==> src/rtl/msdap_serial_rx_if.sv <==
// Memory-write bus driven by the MSDAP serial front end toward the filter engines.
interface msdap_serial_rx_if #(
    parameter int unsigned NCH    = 2,
    parameter int unsigned WORD_W = 16,
    parameter int unsigned AW     = 9
);
    logic                    wr_rj;
    logic                    wr_coeff;
    logic                    wr_data;
    logic                    sample_valid;
    logic [AW-1:0]           wr_addr;
    logic [NCH*WORD_W-1:0]   wr_word;

    modport master (output wr_rj, wr_coeff, wr_data, sample_valid, wr_addr, wr_word);
    modport slave  (input  wr_rj, wr_coeff, wr_data, sample_valid, wr_addr, wr_word);
endinterface

==> src/rtl/msdap_serial_rx.sv <==
// MSDAP serial front end: oversampled deserialiser, configuration-phase word routing,
// data-buffer flush and zero-run sleep/wake control.
module msdap_serial_rx #(
    parameter int unsigned NCH         = 2,
    parameter int unsigned WORD_W      = 16,
    parameter int unsigned RJ_DEPTH    = 16,
    parameter int unsigned COEFF_DEPTH = 512,
    parameter int unsigned DATA_DEPTH  = 256,
    parameter int unsigned SLEEP_CNT   = 800,
    parameter int unsigned AW          = $clog2(COEFF_DEPTH)
) (
    input  logic            sClk,
    input  logic            reset_n,
    input  logic            dClk,
    input  logic            frame,
    input  logic [NCH-1:0]  sdata,
    input  logic            start,
    input  logic            clear,
    output logic            in_ready,
    output logic            sleep,
    output logic            flushing,
    msdap_serial_rx_if.master wr
);
    localparam int unsigned WW = NCH * WORD_W;
    localparam int unsigned BW = $clog2(WORD_W + 1);
    localparam int unsigned ZW = $clog2(SLEEP_CNT + 1);

    typedef enum logic [2:0] {IDLE, FLUSH, RJ, COEFF, WORK, SLEEP} state_t;

    state_t                          state;
    logic                            retWork;
    logic [AW-1:0]                   wordIdx;
    logic [AW-1:0]                   dataPtr;
    logic [AW-1:0]                   flushCnt;
    logic [ZW-1:0]                   zeroCnt;

    logic                            dClkMeta, dClkSync, dClkPrev, bitStrobe;
    logic                            frameMeta, frameSync, frameBit;
    logic [NCH-1:0]                  sdataMeta, sdataSync, sdataBit;

    logic [NCH-1:0][WORD_W-1:0]      shiftReg, shiftNext;
    logic [BW-1:0]                   bitCnt, cntNext;
    logic                            bitActive_c, wordDone_c, allZero_c, flushDone_c;
    logic [WW-1:0]                   wordNext;

    // Two-flop synchroniser plus edge register; strobe marks a dClk falling edge.
    always_ff @(posedge sClk or negedge reset_n) begin
        if (!reset_n) begin
            dClkMeta  <= 1'b0;
            dClkSync  <= 1'b0;
            dClkPrev  <= 1'b0;
            bitStrobe <= 1'b0;
            frameMeta <= 1'b0;
            frameSync <= 1'b0;
            frameBit  <= 1'b0;
            sdataMeta <= '0;
            sdataSync <= '0;
            sdataBit  <= '0;
        end else begin
            dClkMeta  <= dClk;
            dClkSync  <= dClkMeta;
            dClkPrev  <= dClkSync;
            bitStrobe <= dClkPrev & ~dClkSync;
            frameMeta <= frame;
            frameSync <= frameMeta;
            frameBit  <= frameSync;
            sdataMeta <= sdata;
            sdataSync <= sdataMeta;
            sdataBit  <= sdataSync;
        end
    end

    // Next deserialiser contents; frame restarts the word at bit 1, aborting any partial word.
    always_comb begin
        shiftNext = shiftReg;
        cntNext   = frameBit ? BW'(1) : bitCnt + BW'(1);
        for (int c = 0; c < NCH; c++) begin
            if (frameBit) shiftNext[c] = {{(WORD_W-1){1'b0}}, sdataBit[c]};
            else          shiftNext[c] = {shiftReg[c][WORD_W-2:0], sdataBit[c]};
        end
        bitActive_c = bitStrobe && (frameBit || (bitCnt != '0));
        wordDone_c  = bitActive_c && (cntNext == BW'(WORD_W));
        wordNext    = shiftNext;
        allZero_c   = (wordNext == '0);
        flushDone_c = (state == FLUSH) && (flushCnt == AW'(DATA_DEPTH - 1));
    end

    always_ff @(posedge sClk or negedge reset_n) begin
        if (!reset_n) begin
            shiftReg <= '0;
            bitCnt   <= '0;
        end else if (flushDone_c) begin
            shiftReg <= '0;
            bitCnt   <= '0;
        end else if (bitActive_c) begin
            shiftReg <= shiftNext;
            bitCnt   <= wordDone_c ? '0 : cntNext;
        end
    end

    // Control FSM with registered write bus and status outputs.
    always_ff @(posedge sClk or negedge reset_n) begin
        if (!reset_n) begin
            state           <= IDLE;
            retWork         <= 1'b0;
            wordIdx         <= '0;
            dataPtr         <= '0;
            flushCnt        <= '0;
            zeroCnt         <= '0;
            in_ready        <= 1'b0;
            sleep           <= 1'b0;
            flushing        <= 1'b0;
            wr.wr_rj        <= 1'b0;
            wr.wr_coeff     <= 1'b0;
            wr.wr_data      <= 1'b0;
            wr.sample_valid <= 1'b0;
            wr.wr_addr      <= '0;
            wr.wr_word      <= '0;
        end else begin
            wr.wr_rj        <= 1'b0;
            wr.wr_coeff     <= 1'b0;
            wr.wr_data      <= 1'b0;
            wr.sample_valid <= 1'b0;
            wr.wr_addr      <= '0;
            wr.wr_word      <= '0;
            flushing        <= 1'b0;

            case (state)
                IDLE: begin
                    if (start) begin
                        state    <= FLUSH;
                        retWork  <= 1'b0;
                        flushCnt <= '0;
                    end
                end
                FLUSH: begin
                    wr.wr_data <= 1'b1;
                    wr.wr_addr <= flushCnt;
                    flushing   <= 1'b1;
                    flushCnt   <= flushCnt + AW'(1);
                    if (flushDone_c) begin
                        state    <= retWork ? WORK : RJ;
                        dataPtr  <= '0;
                        zeroCnt  <= '0;
                        wordIdx  <= '0;
                        in_ready <= 1'b1;
                    end
                end
                RJ: begin
                    if (wordDone_c) begin
                        wr.wr_rj   <= 1'b1;
                        wr.wr_addr <= wordIdx;
                        wr.wr_word <= wordNext;
                        if (wordIdx == AW'(RJ_DEPTH - 1)) begin
                            wordIdx <= '0;
                            state   <= COEFF;
                        end else begin
                            wordIdx <= wordIdx + AW'(1);
                        end
                    end
                end
                COEFF: begin
                    if (wordDone_c) begin
                        wr.wr_coeff <= 1'b1;
                        wr.wr_addr  <= wordIdx;
                        wr.wr_word  <= wordNext;
                        if (wordIdx == AW'(COEFF_DEPTH - 1)) begin
                            wordIdx <= '0;
                            state   <= WORK;
                        end else begin
                            wordIdx <= wordIdx + AW'(1);
                        end
                    end
                end
                WORK, SLEEP: begin
                    if (clear) begin
                        // A word completing alongside clear is dropped.
                        state    <= FLUSH;
                        retWork  <= 1'b1;
                        flushCnt <= '0;
                        in_ready <= 1'b0;
                        sleep    <= 1'b0;
                    end else if (wordDone_c && (state == WORK || !allZero_c)) begin
                        wr.wr_data      <= 1'b1;
                        wr.sample_valid <= 1'b1;
                        wr.wr_addr      <= dataPtr;
                        wr.wr_word      <= wordNext;
                        dataPtr <= (dataPtr == AW'(DATA_DEPTH - 1)) ? '0 : dataPtr + AW'(1);
                        if (state == SLEEP) begin
                            state <= WORK;
                            sleep <= 1'b0;
                        end else if (!allZero_c) begin
                            zeroCnt <= '0;
                        end else if (zeroCnt == ZW'(SLEEP_CNT - 1)) begin
                            state   <= SLEEP;
                            sleep   <= 1'b1;
                            zeroCnt <= '0;
                        end else begin
                            zeroCnt <= zeroCnt + ZW'(1);
                        end
                    end
                end
                default: state <= IDLE;
            endcase
        end
    end
endmodule

==> src/flat_wrapper.sv <==
// flat-port wrapper written by rule: the top's interface ports become plain ports
module msdap_serial_rx_flat 
#(
    parameter int unsigned NCH         = 2,
    parameter int unsigned WORD_W      = 16,
    parameter int unsigned RJ_DEPTH    = 16,
    parameter int unsigned COEFF_DEPTH = 512,
    parameter int unsigned DATA_DEPTH  = 256,
    parameter int unsigned SLEEP_CNT   = 800,
    parameter int unsigned AW          = $clog2(COEFF_DEPTH)
)
  (sClk, reset_n, dClk, frame, sdata, start, clear, in_ready, sleep, flushing, wr_wr_rj, wr_wr_coeff, wr_wr_data, wr_sample_valid, wr_wr_addr, wr_wr_word);
  msdap_serial_rx_if #(.NCH(NCH), .WORD_W(WORD_W), .AW(AW)) wr_i ();
  input  logic sClk;
  input  logic reset_n;
  input  logic dClk;
  input  logic frame;
  input  logic [NCH-1:0] sdata;
  input  logic start;
  input  logic clear;
  output logic in_ready;
  output logic sleep;
  output logic flushing;
  output wire logic [$bits(wr_i.wr_rj)-1:0] wr_wr_rj;
  output wire logic [$bits(wr_i.wr_coeff)-1:0] wr_wr_coeff;
  output wire logic [$bits(wr_i.wr_data)-1:0] wr_wr_data;
  output wire logic [$bits(wr_i.sample_valid)-1:0] wr_sample_valid;
  output wire logic [$bits(wr_i.wr_addr)-1:0] wr_wr_addr;
  output wire logic [$bits(wr_i.wr_word)-1:0] wr_wr_word;
  assign wr_wr_rj = wr_i.wr_rj;
  assign wr_wr_coeff = wr_i.wr_coeff;
  assign wr_wr_data = wr_i.wr_data;
  assign wr_sample_valid = wr_i.sample_valid;
  assign wr_wr_addr = wr_i.wr_addr;
  assign wr_wr_word = wr_i.wr_word;
  msdap_serial_rx #(.NCH(NCH), .WORD_W(WORD_W), .RJ_DEPTH(RJ_DEPTH), .COEFF_DEPTH(COEFF_DEPTH), .DATA_DEPTH(DATA_DEPTH), .SLEEP_CNT(SLEEP_CNT), .AW(AW)) u_core (.sClk(sClk), .reset_n(reset_n), .dClk(dClk), .frame(frame), .sdata(sdata), .start(start), .clear(clear), .in_ready(in_ready), .sleep(sleep), .flushing(flushing), .wr(wr_i));
endmodule
==> config.mk <==
export PLATFORM = asap7
export DESIGN_NAME = msdap_serial_rx_flat
export DESIGN_NICKNAME = d
export VERILOG_FILES = /design/src/rtl/msdap_serial_rx_if.sv /design/src/rtl/msdap_serial_rx.sv /design/src/flat_wrapper.sv
export SDC_FILE = /design/constraint.sdc
export NUM_CORES = 1
export LEC_CHECK = 0
export BUFFER_PORTS_ARGS = -buffer_cell BUFx3_ASAP7_75t_R
export CAP_MARGIN = 20
export CORE_UTILIZATION = 28
export CORNER = TC
export CTS_CLUSTER_SIZE = 8
export DETAILED_ROUTE_END_ITERATION = 16
export HOLD_SLACK_MARGIN = 15.0
export PLACE_DENSITY = 0.41
export SETUP_SLACK_MARGIN = 15.0
export SYNTH_ARGS = -nofsm -noshare
export SYNTH_HDL_FRONTEND = slang
export SYNTH_SLANG_ARGS = --single-unit
==> constraint.sdc <==
# times in ps, capacitances in fF
create_clock -name sClk -period 980 [get_ports sClk]
set_input_delay 196 -clock sClk [delete_from_list [all_inputs] [get_ports sClk]]
set_output_delay 196 -clock sClk [all_outputs]
set_load 2 [all_outputs]
* Yosys cells after proc, flatten, opt, wreduce, memory -nomap -nowiden *
Index checks and enable logic that the tools add are counted.

storage, ports and cells
  bits in registers = 137
  input bits = 8
  output and inout bits = 48
  word-level logic and storage cells = 155

operators by class
  $add $sub $neg = 5
  eq/ne operators = 24
  mux-type cells = 68
  bitwise operators = 2
  reduce and logical (&&, ||, !) cells = 28

operators with widths
  kind                   count
  $mux 9                 13
  $mux 32                3
  $pmux 9 s3             3
  $pmux 32 s2            1
  $mux 31                2
  $mux 10                6
  $mux 3                 12
  $logic_not 32->1       1
  $mux 16                2
  $add 9x1->9 const B    3
  $mux 5                 4
  $pmux 10 s2            1
  $eq 9x8->1 const B     2
  $pmux 9 s2             1
  $mux 1                 16
  $pmux 3 s5             1
  $ne 2x1->1 const B     6
  $reduce_and 4->1       3
  $reduce_bool 3->1      4
  $add 10x1->10 const B  1
  $eq 10x10->1 const B   1
  $eq 9x4->1 const B     1
  $eq 9x9->1 const B     1
  $reduce_and 3->1       3
  other kinds (20)       36

* Depth between registers and ports, before layout *
Gate-level depths: netlist of the first run.

  depth in word-level cells = 8
  depth in mapped cells = 10
  depth with buffers taken out = 8

* Worst setup path after synthesis of the first run *
OpenSTA, ideal clock, no wires.

  path kind = input to register
  from = input clear
  to = register, netlist name u_core.wr.wr_word[14]
  library setup time = 22.4 ps
  arrival = 363.2 ps
  data required time = 957.6 ps
  slack = 594.5 ps
  cell stages on the path = 6
  path buffers = 2
  cells stage by stage = OR3x1 -> BUFx2 -> NOR2x1 -> OA21x2 -> BUFx2 -> AND4x1

between the ends
  word-level cells in the longest chain between the ends = 2

RTL lines
  item             line                    RTL
  start, declared  flat_wrapper.sv:20      input logic clear;
  $mux 32          msdap_serial_rx.sv:176  if (clear) begin
  $pmux 32 s2      msdap_serial_rx.sv:128  case (state)

No other way between the ends.
A chain may end at the register's enable or synchronous reset.

* Worst setup path in the final report of the first run *
  from = register u_core.frameBit
  to = register u_core.wordIdx[8]

between the ends
  word-level cells in the longest chain between the ends = 5
  elaborated cells on any way between the ends = 8
  those cells by class = eq/ne (3); mux (1); reduce/logical (4)

RTL lines
  item                                             line                                          RTL
  start, declared                                  msdap_serial_rx.sv:38                         logic frameMeta, frameSync, frameBit;
  start signal, assigned                           msdap_serial_rx.sv:66                         frameBit <= frameSync;
  $mux 5 or $logic_or 1x1->1 (tied branches)       msdap_serial_rx.sv:76, msdap_serial_rx.sv:81
  $eq 5x5->1 or $logic_and 1x1->1 (tied branches)  msdap_serial_rx.sv:82, msdap_serial_rx.sv:81
  $logic_and 1x1->1 (*)                            msdap_serial_rx.sv:82                         wordDone_c = bitActive_c && (cntNext == BW'(WORD_W));
  $ne 2x1->1 (no line)                             --
  $reduce_and 4->1 (no line) (*)                   --
  end signal, assigned                             msdap_serial_rx.sv:158                        wordIdx <= wordIdx + AW'(1);
  end signal, assigned                             msdap_serial_rx.sv:171                        wordIdx <= wordIdx + AW'(1);
  end, declared                                    msdap_serial_rx.sv:32                         logic [AW-1:0] wordIdx;

Mark *: on every way between the ends. The rest lies on a longest branch, timed or not.

==> results of run 1 <==
## flip-flops by register name, summed over array words and instances (netlist names), 3 cells and up
| signal | cells |
|---|---|
| u_core.wr.wr_addr | 9 |
| u_core.zeroCnt | 10 |
| u_core.dataPtr | 9 |
| u_core.wordIdx | 9 |
| u_core.state | 3 |
| u_core.shiftReg | 30 |
| u_core.flushCnt | 9 |
| u_core.bitCnt | 5 |
| u_core.wr.wr_word | 32 |
## routing by layer
layer | routed length (um) | part of all wire, %
M6 | 0 | 0
M2 | 901 | 42
M4 | 94 | 4.4
M3 | 1090 | 51
M5 | 39 | 1.8
M7 | 0 | 0
## power groups by stage
stage	Sequential (W)	Clock [W]	Combinational, W
6_report	0.000161	0.000167	0.000113
5_1_grt	0.000163	0.000176	0.000119
4_1_cts	0.000161	0.000171	0.000114
3_5_place_dp	0.000163	0	0.000113
3_3_place_gp	0.000164	0	0.000113
2_1_floorplan	0.000152	0	0.000111
## critical path, cell delays in order, from the launching register on
cell,delay (ps)
DFFASRHQNx1,145
BUFx3,76
AND5x1,73
NAND2x1,53
OR3x1,47
OR2x2,28
XOR2x2,33
AND2x2,19
## stage by stage
stage | cell area, um2 | instances
global placement | 111 | 969
detailed placement | 111 | 971
floorplan | 105 | 810
CTS | 116 | 1003
global route | 116 | 1003
finish | 116 | 1003
## how the worst max path moves through the flow
stage,from,to,slack (ps),cells after the start
2_1_floorplan,clear,u_core.wr.wr_word[14]$_DFF_PN0_,594,6
3_3_place_gp,u_core.frameBit$_DFF_PN0_,u_core.wordIdx[8]$_DFFE_PN0P_,471,7
3_5_place_dp,u_core.frameBit$_DFF_PN0_,u_core.wordIdx[8]$_DFFE_PN0P_,469,7
4_1_cts,u_core.frameBit$_DFF_PN0_,u_core.wordIdx[8]$_DFFE_PN0P_,466,7
5_1_grt,u_core.frameBit$_DFF_PN0_,u_core.wordIdx[8]$_DFFE_PN0P_,439,7
6_report,u_core.frameBit$_DFF_PN0_,u_core.wordIdx[8]$_DFFE_PN0P_,464,7
## cells by family after synthesis
| family | after synthesis | share of synthesized area [%] |
|---|---|---|
| flip-flops | 137 | 52.6 |
| other | 1 | 0.0443 |
| XOR/XNOR | 7 | 1.14 |
| AO/OA/AOI/OAI | 145 | 16.6 |
| AND/OR/NAND/NOR | 230 | 21.4 |
| buffers and inverters | 154 | 8.25 |
## cells in the mapped netlist, types with 3 or more instances
cell type,count,share of area [%]
OA21x2,50,5.2
OA22x2,8,1.2
NOR2x1,22,1.9
OR2x2,16,1.4
AO22x1,6,0.80
XNOR2x2,3,0.49
INVx1,118,5.2
NAND2x1,24,2.1
OR4x1,4,0.41
XOR2x2,4,0.65
AND4x1,15,1.5
AND2x2,43,3.8
OR3x1,23,2.0
OAI21x1,21,2.5
AO21x1,28,2.5
BUFx2,31,2.3
AOI22x1,3,0.44
DFFASRHQNx1,137,53
AOI21x1,10,1.2
AO32x1,3,0.35
OR5x1,5,0.59
AND3x1,68,6.0
OA211x2,5,0.59
## layout make-up
| class | count | area [um2] |
|---|---|---|
| timing repair buffer | 59 | 5.29 |
| sequential | 137 | 51.9 |
| multi-input combinational | 382 | 38.7 |
| fill | 1715 | 233 |
| inverter | 118 | 5.16 |
| clock inverter | 10 | 1.20 |
| tap | 138 | 4.02 |
| clock buffer | 22 | 4.23 |
| tie | 137 | 5.99 |
==> results.py, run 1 <==
metrics = {
    "outcome": {
        "outcome": "finished, final reports clean",
    },
    "place": {
        "place_ws_ps": 469,
        "gp_congestion": 0.534,
        "dpl.hpwl_um": 1450,
        "portBuffers": 55,
    },
    "worst_hold_path": {
        "min_path_cells": 1,
        "hp-start": "u_core.dClkMeta$_DFF_PN0_",
        "hold_class": "register to register",
        "hold_end": "u_core.dClkSync$_DFF_PN0_",
    },
    "finish": {
        "final_layout_size_suffix_gt1_share_pct": 26.6,
        "area_growth_pct": 17.9,
        "nNetsFinal": 860,
        "final_util_pct": 33.4,
        "n_antenna_cell": 0,
        "final_cell_mix": "DFFASRHQNx1, TIEHIx1, INVx1",
    },
    "drt": {
        "postRouteAntennaNets": 0,
        "wl_um": 2120,
        "drc_errors": 0,
        "avgRoutedWirePerCell_um": 2.12,
        "drtIter0Drc": 99,
        "viasPerCell": 6.42,
        "drt-pass1-iter-count": 3,
        "vias": 6440,
    },
    "sta": {
        "skew_ps": 5.47,
        "tightest_slew_ps": 224,
        "rsz0062_at_grt": "no",
        "setup_viol": 0,
        "fin_ws_ps": 464,
        "fin_crit_ps": 516,
        "fin_crit_sh_pct": 52.7,
        "drv_slew": 0,
        "slew_headroom_pct": 29.8,
        "clock.fmax_ghz": 1.94,
        "fin_hold_ws_ps": 42.4,
        "final_hold_viol_count": 0,
        "setup_tns_ps": 0,
    },
    "global_route": {
        "grt_busiest_layer": "M2",
        "grt_pass1_wl_um": 3280,
        "use_m2_pct": 14.0,
        "grt_usage_pct": 6.13,
        "overflow": 0,
        "grt_max_degree": 83,
        "grt_use_m3_pct": 12.5,
        "m4_usage_pct": 2.00,
        "grt_pass1_vias": 5880,
    },
    "cts": {
        "hold_buffers": 0,
        "root_buffer": "BUFx4",
        "cts_max_level": 4,
        "insertion_delay_ps": 85,
        "cts.repair.resized": 0,
        "numCtsBuffers": 17,
        "cts_sinks": 137,
        "postCtsSetupBuffers": 0,
        "cts_tree": "built",
        "cts_buffer_depth": 2,
        "clk_pin_slew_ps": 16,
    },
    "die": {
        "die_w_um": 20.8,
        "dieArea_um2": 432,
        "rows": 69,
        "die_h_um": 20.8,
        "num_io_pins": 56,
        "coreArea_um2": 349,
        "start_util_pct": 28.3,
    },
    "logic_synthesis": {
        "syn_inst": 674,
        "seq_area_frac_synth_pct": 52.6,
        "synth_ff_type": "DFFASRHQNx1",
        "synth_warnings": 1,
        "postSynthAreaPerCell_um2": 0.147,
        "synth-async-reset-ratio_pct": 100,
        "synth-seq-cells": 137,
        "post_synth_instance_area_um2": 98.8,
        "synth.distinct_cells": 40,
    },
    "flow_run": {
        "max-cap-violations": 0,
    },
    "power": {
        "irDropWorstVdd_uv": 1230,
        "p_total_w": 0.000441,
        "pwr-share-clk_pct": 37.9,
        "p_comb_share_pct": 25.6,
        "seq_power_share_pct": 36.5,
        "switching_share_pct": 36.5,
        "p_leak_nw": 85.7,
        "p_switching_w": 0.000161,
        "p_int_w": 0.000280,
        "p_per_area_mw_per_mm2": 3790,
    },
    "setup_path": {
        "regToRegStartpoint": "u_core.frameBit$_DFF_PN0_",
        "r2r_slack_ps": 464,
        "crit_arrival_ps": 582,
        "crit_type": "register to register",
        "start_kind": "register",
        "rr_endpoint": "u_core.wordIdx[8]$_DFFE_PN0P_",
        "path_max_fanout": 34,
        "r2r.worst_path.cells": 7,
        "required_ps": 1046,
        "cp-end-kind": "register",
    },
}
Power figures use the tool's default switching activity.
==> inputs of run 2 (changes only) <==
PLACE_DENSITY = 0.43   (was 0.41)
clock period = 470 ps   (was 980 ps; I/O delays follow)
==> run 2 against run 1 <==
Effect of this change:
- non-clock buffer count rose by 15
- combinational power rose by 120%
- final area rose by 0.78%
- sequential power rose by 100%
- register-to-register slack got worse by 420 ps
- setup slack got worse by 420 ps
- sequential cell count did not move
- core utilization rose by 0.26 points
- highest routed layer unchanged
==> results.py, run 2 (synthesis results as in run 1) <==
metrics = {
    "drt": {
        "wl_m4_um": 93,
        "wl_m3_um": 1050,
        "wl_um": 2130,
        "postRouteAntennaNets": 0,
        "drc_errors": 0,
        "viasPerCell": 6.45,
        "drt-pass1-iter-count": 3,
        "highest_layer": "M5",
        "avgRoutedWirePerCell_um": 2.09,
        "m2_length_um": 943,
        "drtIter0Drc": 159,
        "vias": 6562,
    },
    "global_route": {
        "grt_usage_pct": 6.07,
        "grt_pass1_wl_um": 3290,
        "grt_max_degree": 64,
        "overflow": 0,
        "grt_pass1_vias": 5956,
    },
    "finish": {
        "largest_reg_flops": 32,
        "seq_area_um2": 51.9,
        "multi_input_area_um2": 38.7,
        "fill_cells": 1750,
        "final_layout_size_suffix_gt1_share_pct": 27.8,
        "layout.cells.non_filler": 1017,
        "area_growth_pct": 18.8,
        "final_cell_mix": "DFFASRHQNx1, TIEHIx1, INVx1",
        "finalInstanceArea_um2": 117,
        "nNetsFinal": 875,
        "n_antenna_cell": 0,
        "top_register": "u_core.wr.wr_word",
        "reg.largest.list": "u_core.wr.wr_word x32, u_core.shiftReg x30, u_core.zeroCnt x10",
    },
    "place": {
        "dp_cells": 982,
        "portBuffers": 55,
        "gp_congestion": 0.537,
        "dpl.hpwl_um": 1450,
        "placed_area_um2": 112,
    },
    "sta": {
        "tightest_slew_ps": 159,
        "slew_headroom_pct": 50.4,
        "fin_crit_ps": 426,
        "drv_slew": 0,
        "setup_viol": 0,
        "setup_tns_ps": 0,
        "fin_crit_sh_pct": 90.7,
        "final_hold_viol_count": 0,
        "fin_hold_ws_ps": 22.3,
        "rsz0062_at_grt": "no",
        "clock.fmax_ghz": 2.35,
        "skew_ps": 5.44,
    },
    "cts": {
        "cts_buffer_depth": 2,
        "cts_tree": "built",
        "cts_sinks": 137,
        "root_buffer": "BUFx4",
        "insertion_delay_ps": 86,
        "clk_pin_slew_ps": 16,
        "postCtsSetupBuffers": 0,
        "numCtsBuffers": 17,
        "cts_max_level": 4,
    },
    "setup_path": {
        "crit_arrival_ps": 492,
        "path_max_fanout": 8,
        "required_ps": 536,
        "start_kind": "register",
        "r2r_slack_ps": 44,
        "crit_family": "simple AND/OR/NAND/NOR gates",
        "cpPeakStageDelay_ps": 82,
        "crit_type": "register to register",
        "rr_endpoint": "u_core.zeroCnt[9]$_DFFE_PN0P_",
        "cp-end-kind": "register",
        "regToRegStartpoint": "u_core.flushCnt[0]$_DFFE_PN0P_",
        "cpMaxStageDelayCell": "DFFASRHQNx1",
        "worst-path-buf-inv": 0,
        "crit_chain": "OR5x2 > OR2x2 > OR5x1 > AOI22x1 > AND3x4 > AND3x1 > AO21x2",
        "r2r.worst_path.cells": 7,
    },
    "worst_hold_path": {
        "hp-start": "clear",
        "hold_end": "u_core.in_ready$_DFFE_PN0P_",
        "hold_class": "input port to register",
        "min_path_cells": 2,
    },
    "outcome": {
        "outcome": "finished, final reports clean",
    },
    "power": {
        "p_total_w": 0.000915,
        "p_int_w": 0.000572,
        "switching_share_pct": 37.4,
        "irDropWorstVdd_uv": 2500,
        "p_switching_w": 0.000342,
        "seq_power_share_pct": 35.9,
        "p_leak_nw": 87.0,
        "p_per_area_mw_per_mm2": 7790,
        "p_comb_share_pct": 27.6,
        "pwr-share-clk_pct": 36.5,
    },
    "die": {
        "num_io_pins": 56,
        "coreArea_um2": 349,
        "rows": 69,
        "start_util_pct": 28.3,
        "die_w_um": 20.8,
        "dieArea_um2": 432,
        "die_h_um": 20.8,
    },
    "flow_run": {
        "max-cap-violations": 0,
    },
}
==> run 2: how the worst max path moves through the flow <==
stage	from	end	slack [ps]	cells past startpoint
finish	u_core.flushCnt[0]$_DFFE_PN0P_	u_core.zeroCnt[9]$_DFFE_PN0P_	44	7
global route	u_core.flushCnt[0]$_DFFE_PN0P_	u_core.zeroCnt[9]$_DFFE_PN0P_	32	7
CTS	u_core.flushCnt[0]$_DFFE_PN0P_	u_core.zeroCnt[9]$_DFFE_PN0P_	43	7
detailed placement	u_core.flushCnt[0]$_DFFE_PN0P_	u_core.zeroCnt[9]$_DFFE_PN0P_	50	7
global placement	u_core.flushCnt[0]$_DFFE_PN0P_	u_core.zeroCnt[9]$_DFFE_PN0P_	54	7
floorplan	u_core.flushCnt[0]$_DFFE_PN0P_	u_core.zeroCnt[9]$_DFFE_PN0P_	91	8
==> run 2: stage by stage <==
stage                     util (%)  setup WS (ps)
after global routing          33.6           31.9
after floorplan                  -           91.0
final                         33.6           43.8
after global placement        32.1           54.0
after CTS                     33.6           43.2
after detailed placement      32.1           50.2
==> run 2: layout make-up <==
type                    count  share of cell area, %
multi-input cells         382                   32.9
repair buffers             74                   5.58
clock inverters            12                   1.13
tie cells                 137                   5.10
clock buffers              19                   3.19
flip-flops and latches    137                   44.2
inverters                 118                   4.40
well taps                 138                   3.43
==> run 2: routing by layer <==
metal  vias up  track usage (%)
M2        3847             14.5
M7           -                0
M5           0             1.47
M3         204             12.0
M6           0                0
M1        2470                -
M4          41             1.62
==> run 2: repair_timing <==
item                       in CTS  in global routing
setup endpoints to repair       0                  0
gates resized for setup         0                  0
hold buffers                    4                  0
hold endpoints to repair        4                  0
==> run 2: worst reg2reg max path, stage by stage (launching register included) <==
cell         delay, ps
DFFASRHQNx1         82
OR5x2               72
OR2x2               33
OR5x1               78
AOI22x1             57
AND3x4              44
AND3x1              25
AO21x2              17
==> run 2: power groups by stage <==
stage	registers [W]	clock network, W	logic [W]
after global placement	0.000334	0	0.000254
after detailed placement	0.000334	0	0.000253
after floorplan	0.000317	0	0.000231
after global routing	0.000331	0.000350	0.000267
final	0.000328	0.000334	0.000253
after CTS	0.000329	0.000340	0.000254
==> inputs of run 3 (changes only) <==
ABC_AREA = 1   (was default)
CTS_BUF_LIST = BUFx4_ASAP7_75t_R BUFx8_ASAP7_75t_R BUFx16f_ASAP7_75t_R   (was default)
==> run 3 against run 2 <==
Effect of this change:
- register-to-register slack improved by 7 ps
- combinational power increased by 49%
- synthesized cell count increased by 12%
- core utilization increased by 0.52 points
- total power increased by 30%
- worst hold slack got worse by 1.9 ps
- final area increased by 11%
- synthesized area increased by 10%
- sequential share of layout area decreased by 4.4 points
- critical path depth increased by 5
- global-route usage increased by 0.16 points
- routed wire length increased by 9.4%
- largest cell class unchanged
- largest power group unchanged
- highest routed layer unchanged
==> results.py, run 3 <==
metrics = {
    "sta": {
        "setup_tns_ps": 0,
        "final_hold_viol_count": 0,
        "rsz0062_at_grt": "no",
        "setup_viol": 0,
        "tightest_slew_ps": 189,
        "slew_headroom_pct": 40.8,
        "fin_ws_ps": 50.6,
        "fin_hold_ws_ps": 20.4,
        "fin_crit_sh_pct": 89.2,
        "fin_crit_ps": 419,
        "skew_ps": 17.5,
        "clock.fmax_ghz": 2.38,
        "drv_slew": 0,
    },
    "outcome": {
        "outcome": "finished, final reports clean",
    },
    "die": {
        "num_io_pins": 56,
        "rows": 72,
        "dieArea_um2": 471,
        "die_h_um": 21.7,
        "die_w_um": 21.7,
        "coreArea_um2": 382,
        "start_util_pct": 28.5,
    },
    "global_route": {
        "use_m2_pct": 15.1,
        "grt_max_degree": 61,
        "grt_usage_pct": 6.23,
        "grt_use_m3_pct": 12.0,
        "grt_pass1_wl_um": 3680,
        "grt_pass1_vias": 6526,
        "m4_usage_pct": 1.59,
        "grt_busiest_layer": "M2",
        "overflow": 0,
    },
    "drt": {
        "drc_errors": 0,
        "wl_um": 2330,
        "viasPerCell": 6.29,
        "drt-pass1-iter-count": 3,
        "postRouteAntennaNets": 0,
        "avgRoutedWirePerCell_um": 2.08,
        "drtIter0Drc": 227,
        "wl_m4_um": 102,
        "vias": 7067,
        "m2_length_um": 1020,
        "wl_m3_um": 1160,
    },
    "cts": {
        "cts_sinks": 137,
        "cts_max_level": 4,
        "root_buffer": "BUFx4",
        "insertion_delay_ps": 117,
        "postCtsSetupBuffers": 0,
        "hold_buffers": 12,
        "cts.repair.resized": 0,
        "numCtsBuffers": 17,
        "cts_buffer_depth": 2,
        "cts_tree": "built",
        "clk_pin_slew_ps": 15,
    },
    "setup_path": {
        "cpMostUsedCell": "NAND2x1",
        "required_ps": 554,
        "cpMaxStageDelayCell": "DFFASRHQNx1",
        "crit_arrival_ps": 503,
        "crit_chain": "BUFx6f > OAI21x1 > NAND2x1 > INVx1 > NAND2x1 > NOR2x1 > NAND2x1 > OAI21x1 > AOI21x1 > BUFx6f > AOI21x1 > NOR2x2",
        "crit_type": "register to register",
        "start_kind": "register",
        "cpPeakStageDelay_ps": 77,
        "path_max_fanout": 36,
        "cp-end-kind": "register",
    },
    "finish": {
        "largest_reg_flops": 32,
        "area_growth_pct": 20.0,
        "n_antenna_cell": 0,
        "reg.largest.list": "u_core.wr.wr_word x32, u_core.shiftReg x30, u_core.zeroCnt x10",
        "final_cell_mix": "INVx1, DFFASRHQNx1, TIEHIx1",
        "final_layout_size_suffix_gt1_share_pct": 19.2,
        "nNetsFinal": 974,
        "layout.cells.non_filler": 1123,
        "final_common_cell": "INVx1",
        "top_register": "u_core.wr.wr_word",
    },
    "logic_synthesis": {
        "synth_common_cells": "INVx1, DFFASRHQNx1, NOR2x1, AO21x1, NAND2x1",
        "syn_inst": 757,
        "synth_ff_type": "DFFASRHQNx1",
        "yosys.area.top_type_share_pct": 47.8,
        "yosys.area.top_type": "DFFASRHQNx1",
        "synthTopCellsByArea": "DFFASRHQNx1, INVx1, NOR2x1, AOI21x1, AO21x1",
        "synth.distinct_cells": 34,
        "postSynthAreaPerCell_um2": 0.144,
        "seq_area_frac_synth_pct": 47.8,
        "synth_warnings": 1,
        "post_synth_instance_area_um2": 109,
        "yosysMostFrequentCell": "INVx1",
        "synth-async-reset-ratio_pct": 100,
        "synth-seq-cells": 137,
    },
    "power": {
        "irDropWorstVdd_uv": 3420,
        "p_leak_nw": 89.6,
        "p_per_area_mw_per_mm2": 9100,
    },
    "place": {
        "portBuffers": 55,
        "place_ws_ps": 62.1,
        "dp_cells": 1078,
        "dpl.hpwl_um": 1710,
        "gp_congestion": 0.527,
    },
    "worst_hold_path": {
        "hold_class": "input port to asynchronous set/reset pin",
    },
    "flow_run": {
        "max-cap-violations": 0,
    },
}
==> run 3: changes by cell type in the layout (fill, tap and decap cells not counted), sizes merged, moves of 24 or more <==
cell	change
AO21	+31
NOR2	+49
AOI211	+26
OA21	-43
NAND2	+35
OA211	+24
AND3	-51
AND2	-33
AOI21	+37
INV	+40
==> run 3: layer usage <==
layer	part of all wire, %	up-vias
M5	2.3	0
M4	4.4	52
M3	50	207
M2	44	4074
M1	-	2734
M6	0	0
M7	0	-
==> run 3: cells by family after synthesis <==
logic type,share of synthesized area (%)
and+or+nand+nor,18.0
buffers and inverters,9.26
AOI/OAI and AO/OA,23.5
other,0.0402
DFF,47.8
xor gates and xnor gates,1.47
==> run 3: final timing paths <==
check | slack [ps] | cells after the start | start | endpoint
max reg2reg | 51 | 12 | u_core.frameBit$_DFF_PN0_ | u_core.zeroCnt[4]$_DFFE_PN0P_
max in group asynchronous | 333 | 3 | reset_n | u_core.wr.wr_word[31]$_DFF_PN0_
min in group sClk | 34 | 3 | clear | u_core.in_ready$_DFFE_PN0P_
max | 51 | 12 | u_core.frameBit$_DFF_PN0_ | u_core.zeroCnt[4]$_DFFE_PN0P_
min | 20 | 2 | reset_n | u_core.sdataMeta[0]$_DFF_PN0_
min reg2reg | 40 | 1 | u_core.frameSync$_DFF_PN0_ | u_core.frameBit$_DFF_PN0_
==> run 3: final cells by class <==
class                   count  area (um2)
repair buffers             89        7.96
inverters                 156        6.93
clock inverters            13        1.17
clock buffers              19        5.58
well taps                 144        4.20
fillers                  1908         252
multi-input cells         428        46.7
flip-flops and latches    137        51.9
tie cells                 137        5.99
==> run 3: worst max-delay path, delay by kind of cell, from the launching register on <==
| family | cells | cell delay (ps) |
|---|---|---|
| AO/OA/AOI/OAI | 4 | 116 |
| AND/OR/NAND/NOR | 5 | 93 |
| buffers and inverters | 3 | 90 |
| flip-flops | 1 | 77 |
==> run 3: where the power goes <==
| group | switching [W] | internal, W |
|---|---|---|
| sequential | 0.0000521 | 0.000314 |
| clock | 0.000172 | 0.000271 |
| combinational | 0.000239 | 0.000139 |
| total | 0.000463 | 0.000724 |
==> run 3: through the flow <==
stage | area [um2] | utilization, % | power, W
after floorplan | 115 | - | 0.000685
after global placement | 123 | 32.1 | 0.000753
after detailed placement | 123 | 32.1 | 0.000751
after CTS | 130 | 34.1 | 0.00120
after global routing | 130 | 34.1 | 0.00124
final | 130 | 34.1 | 0.00119
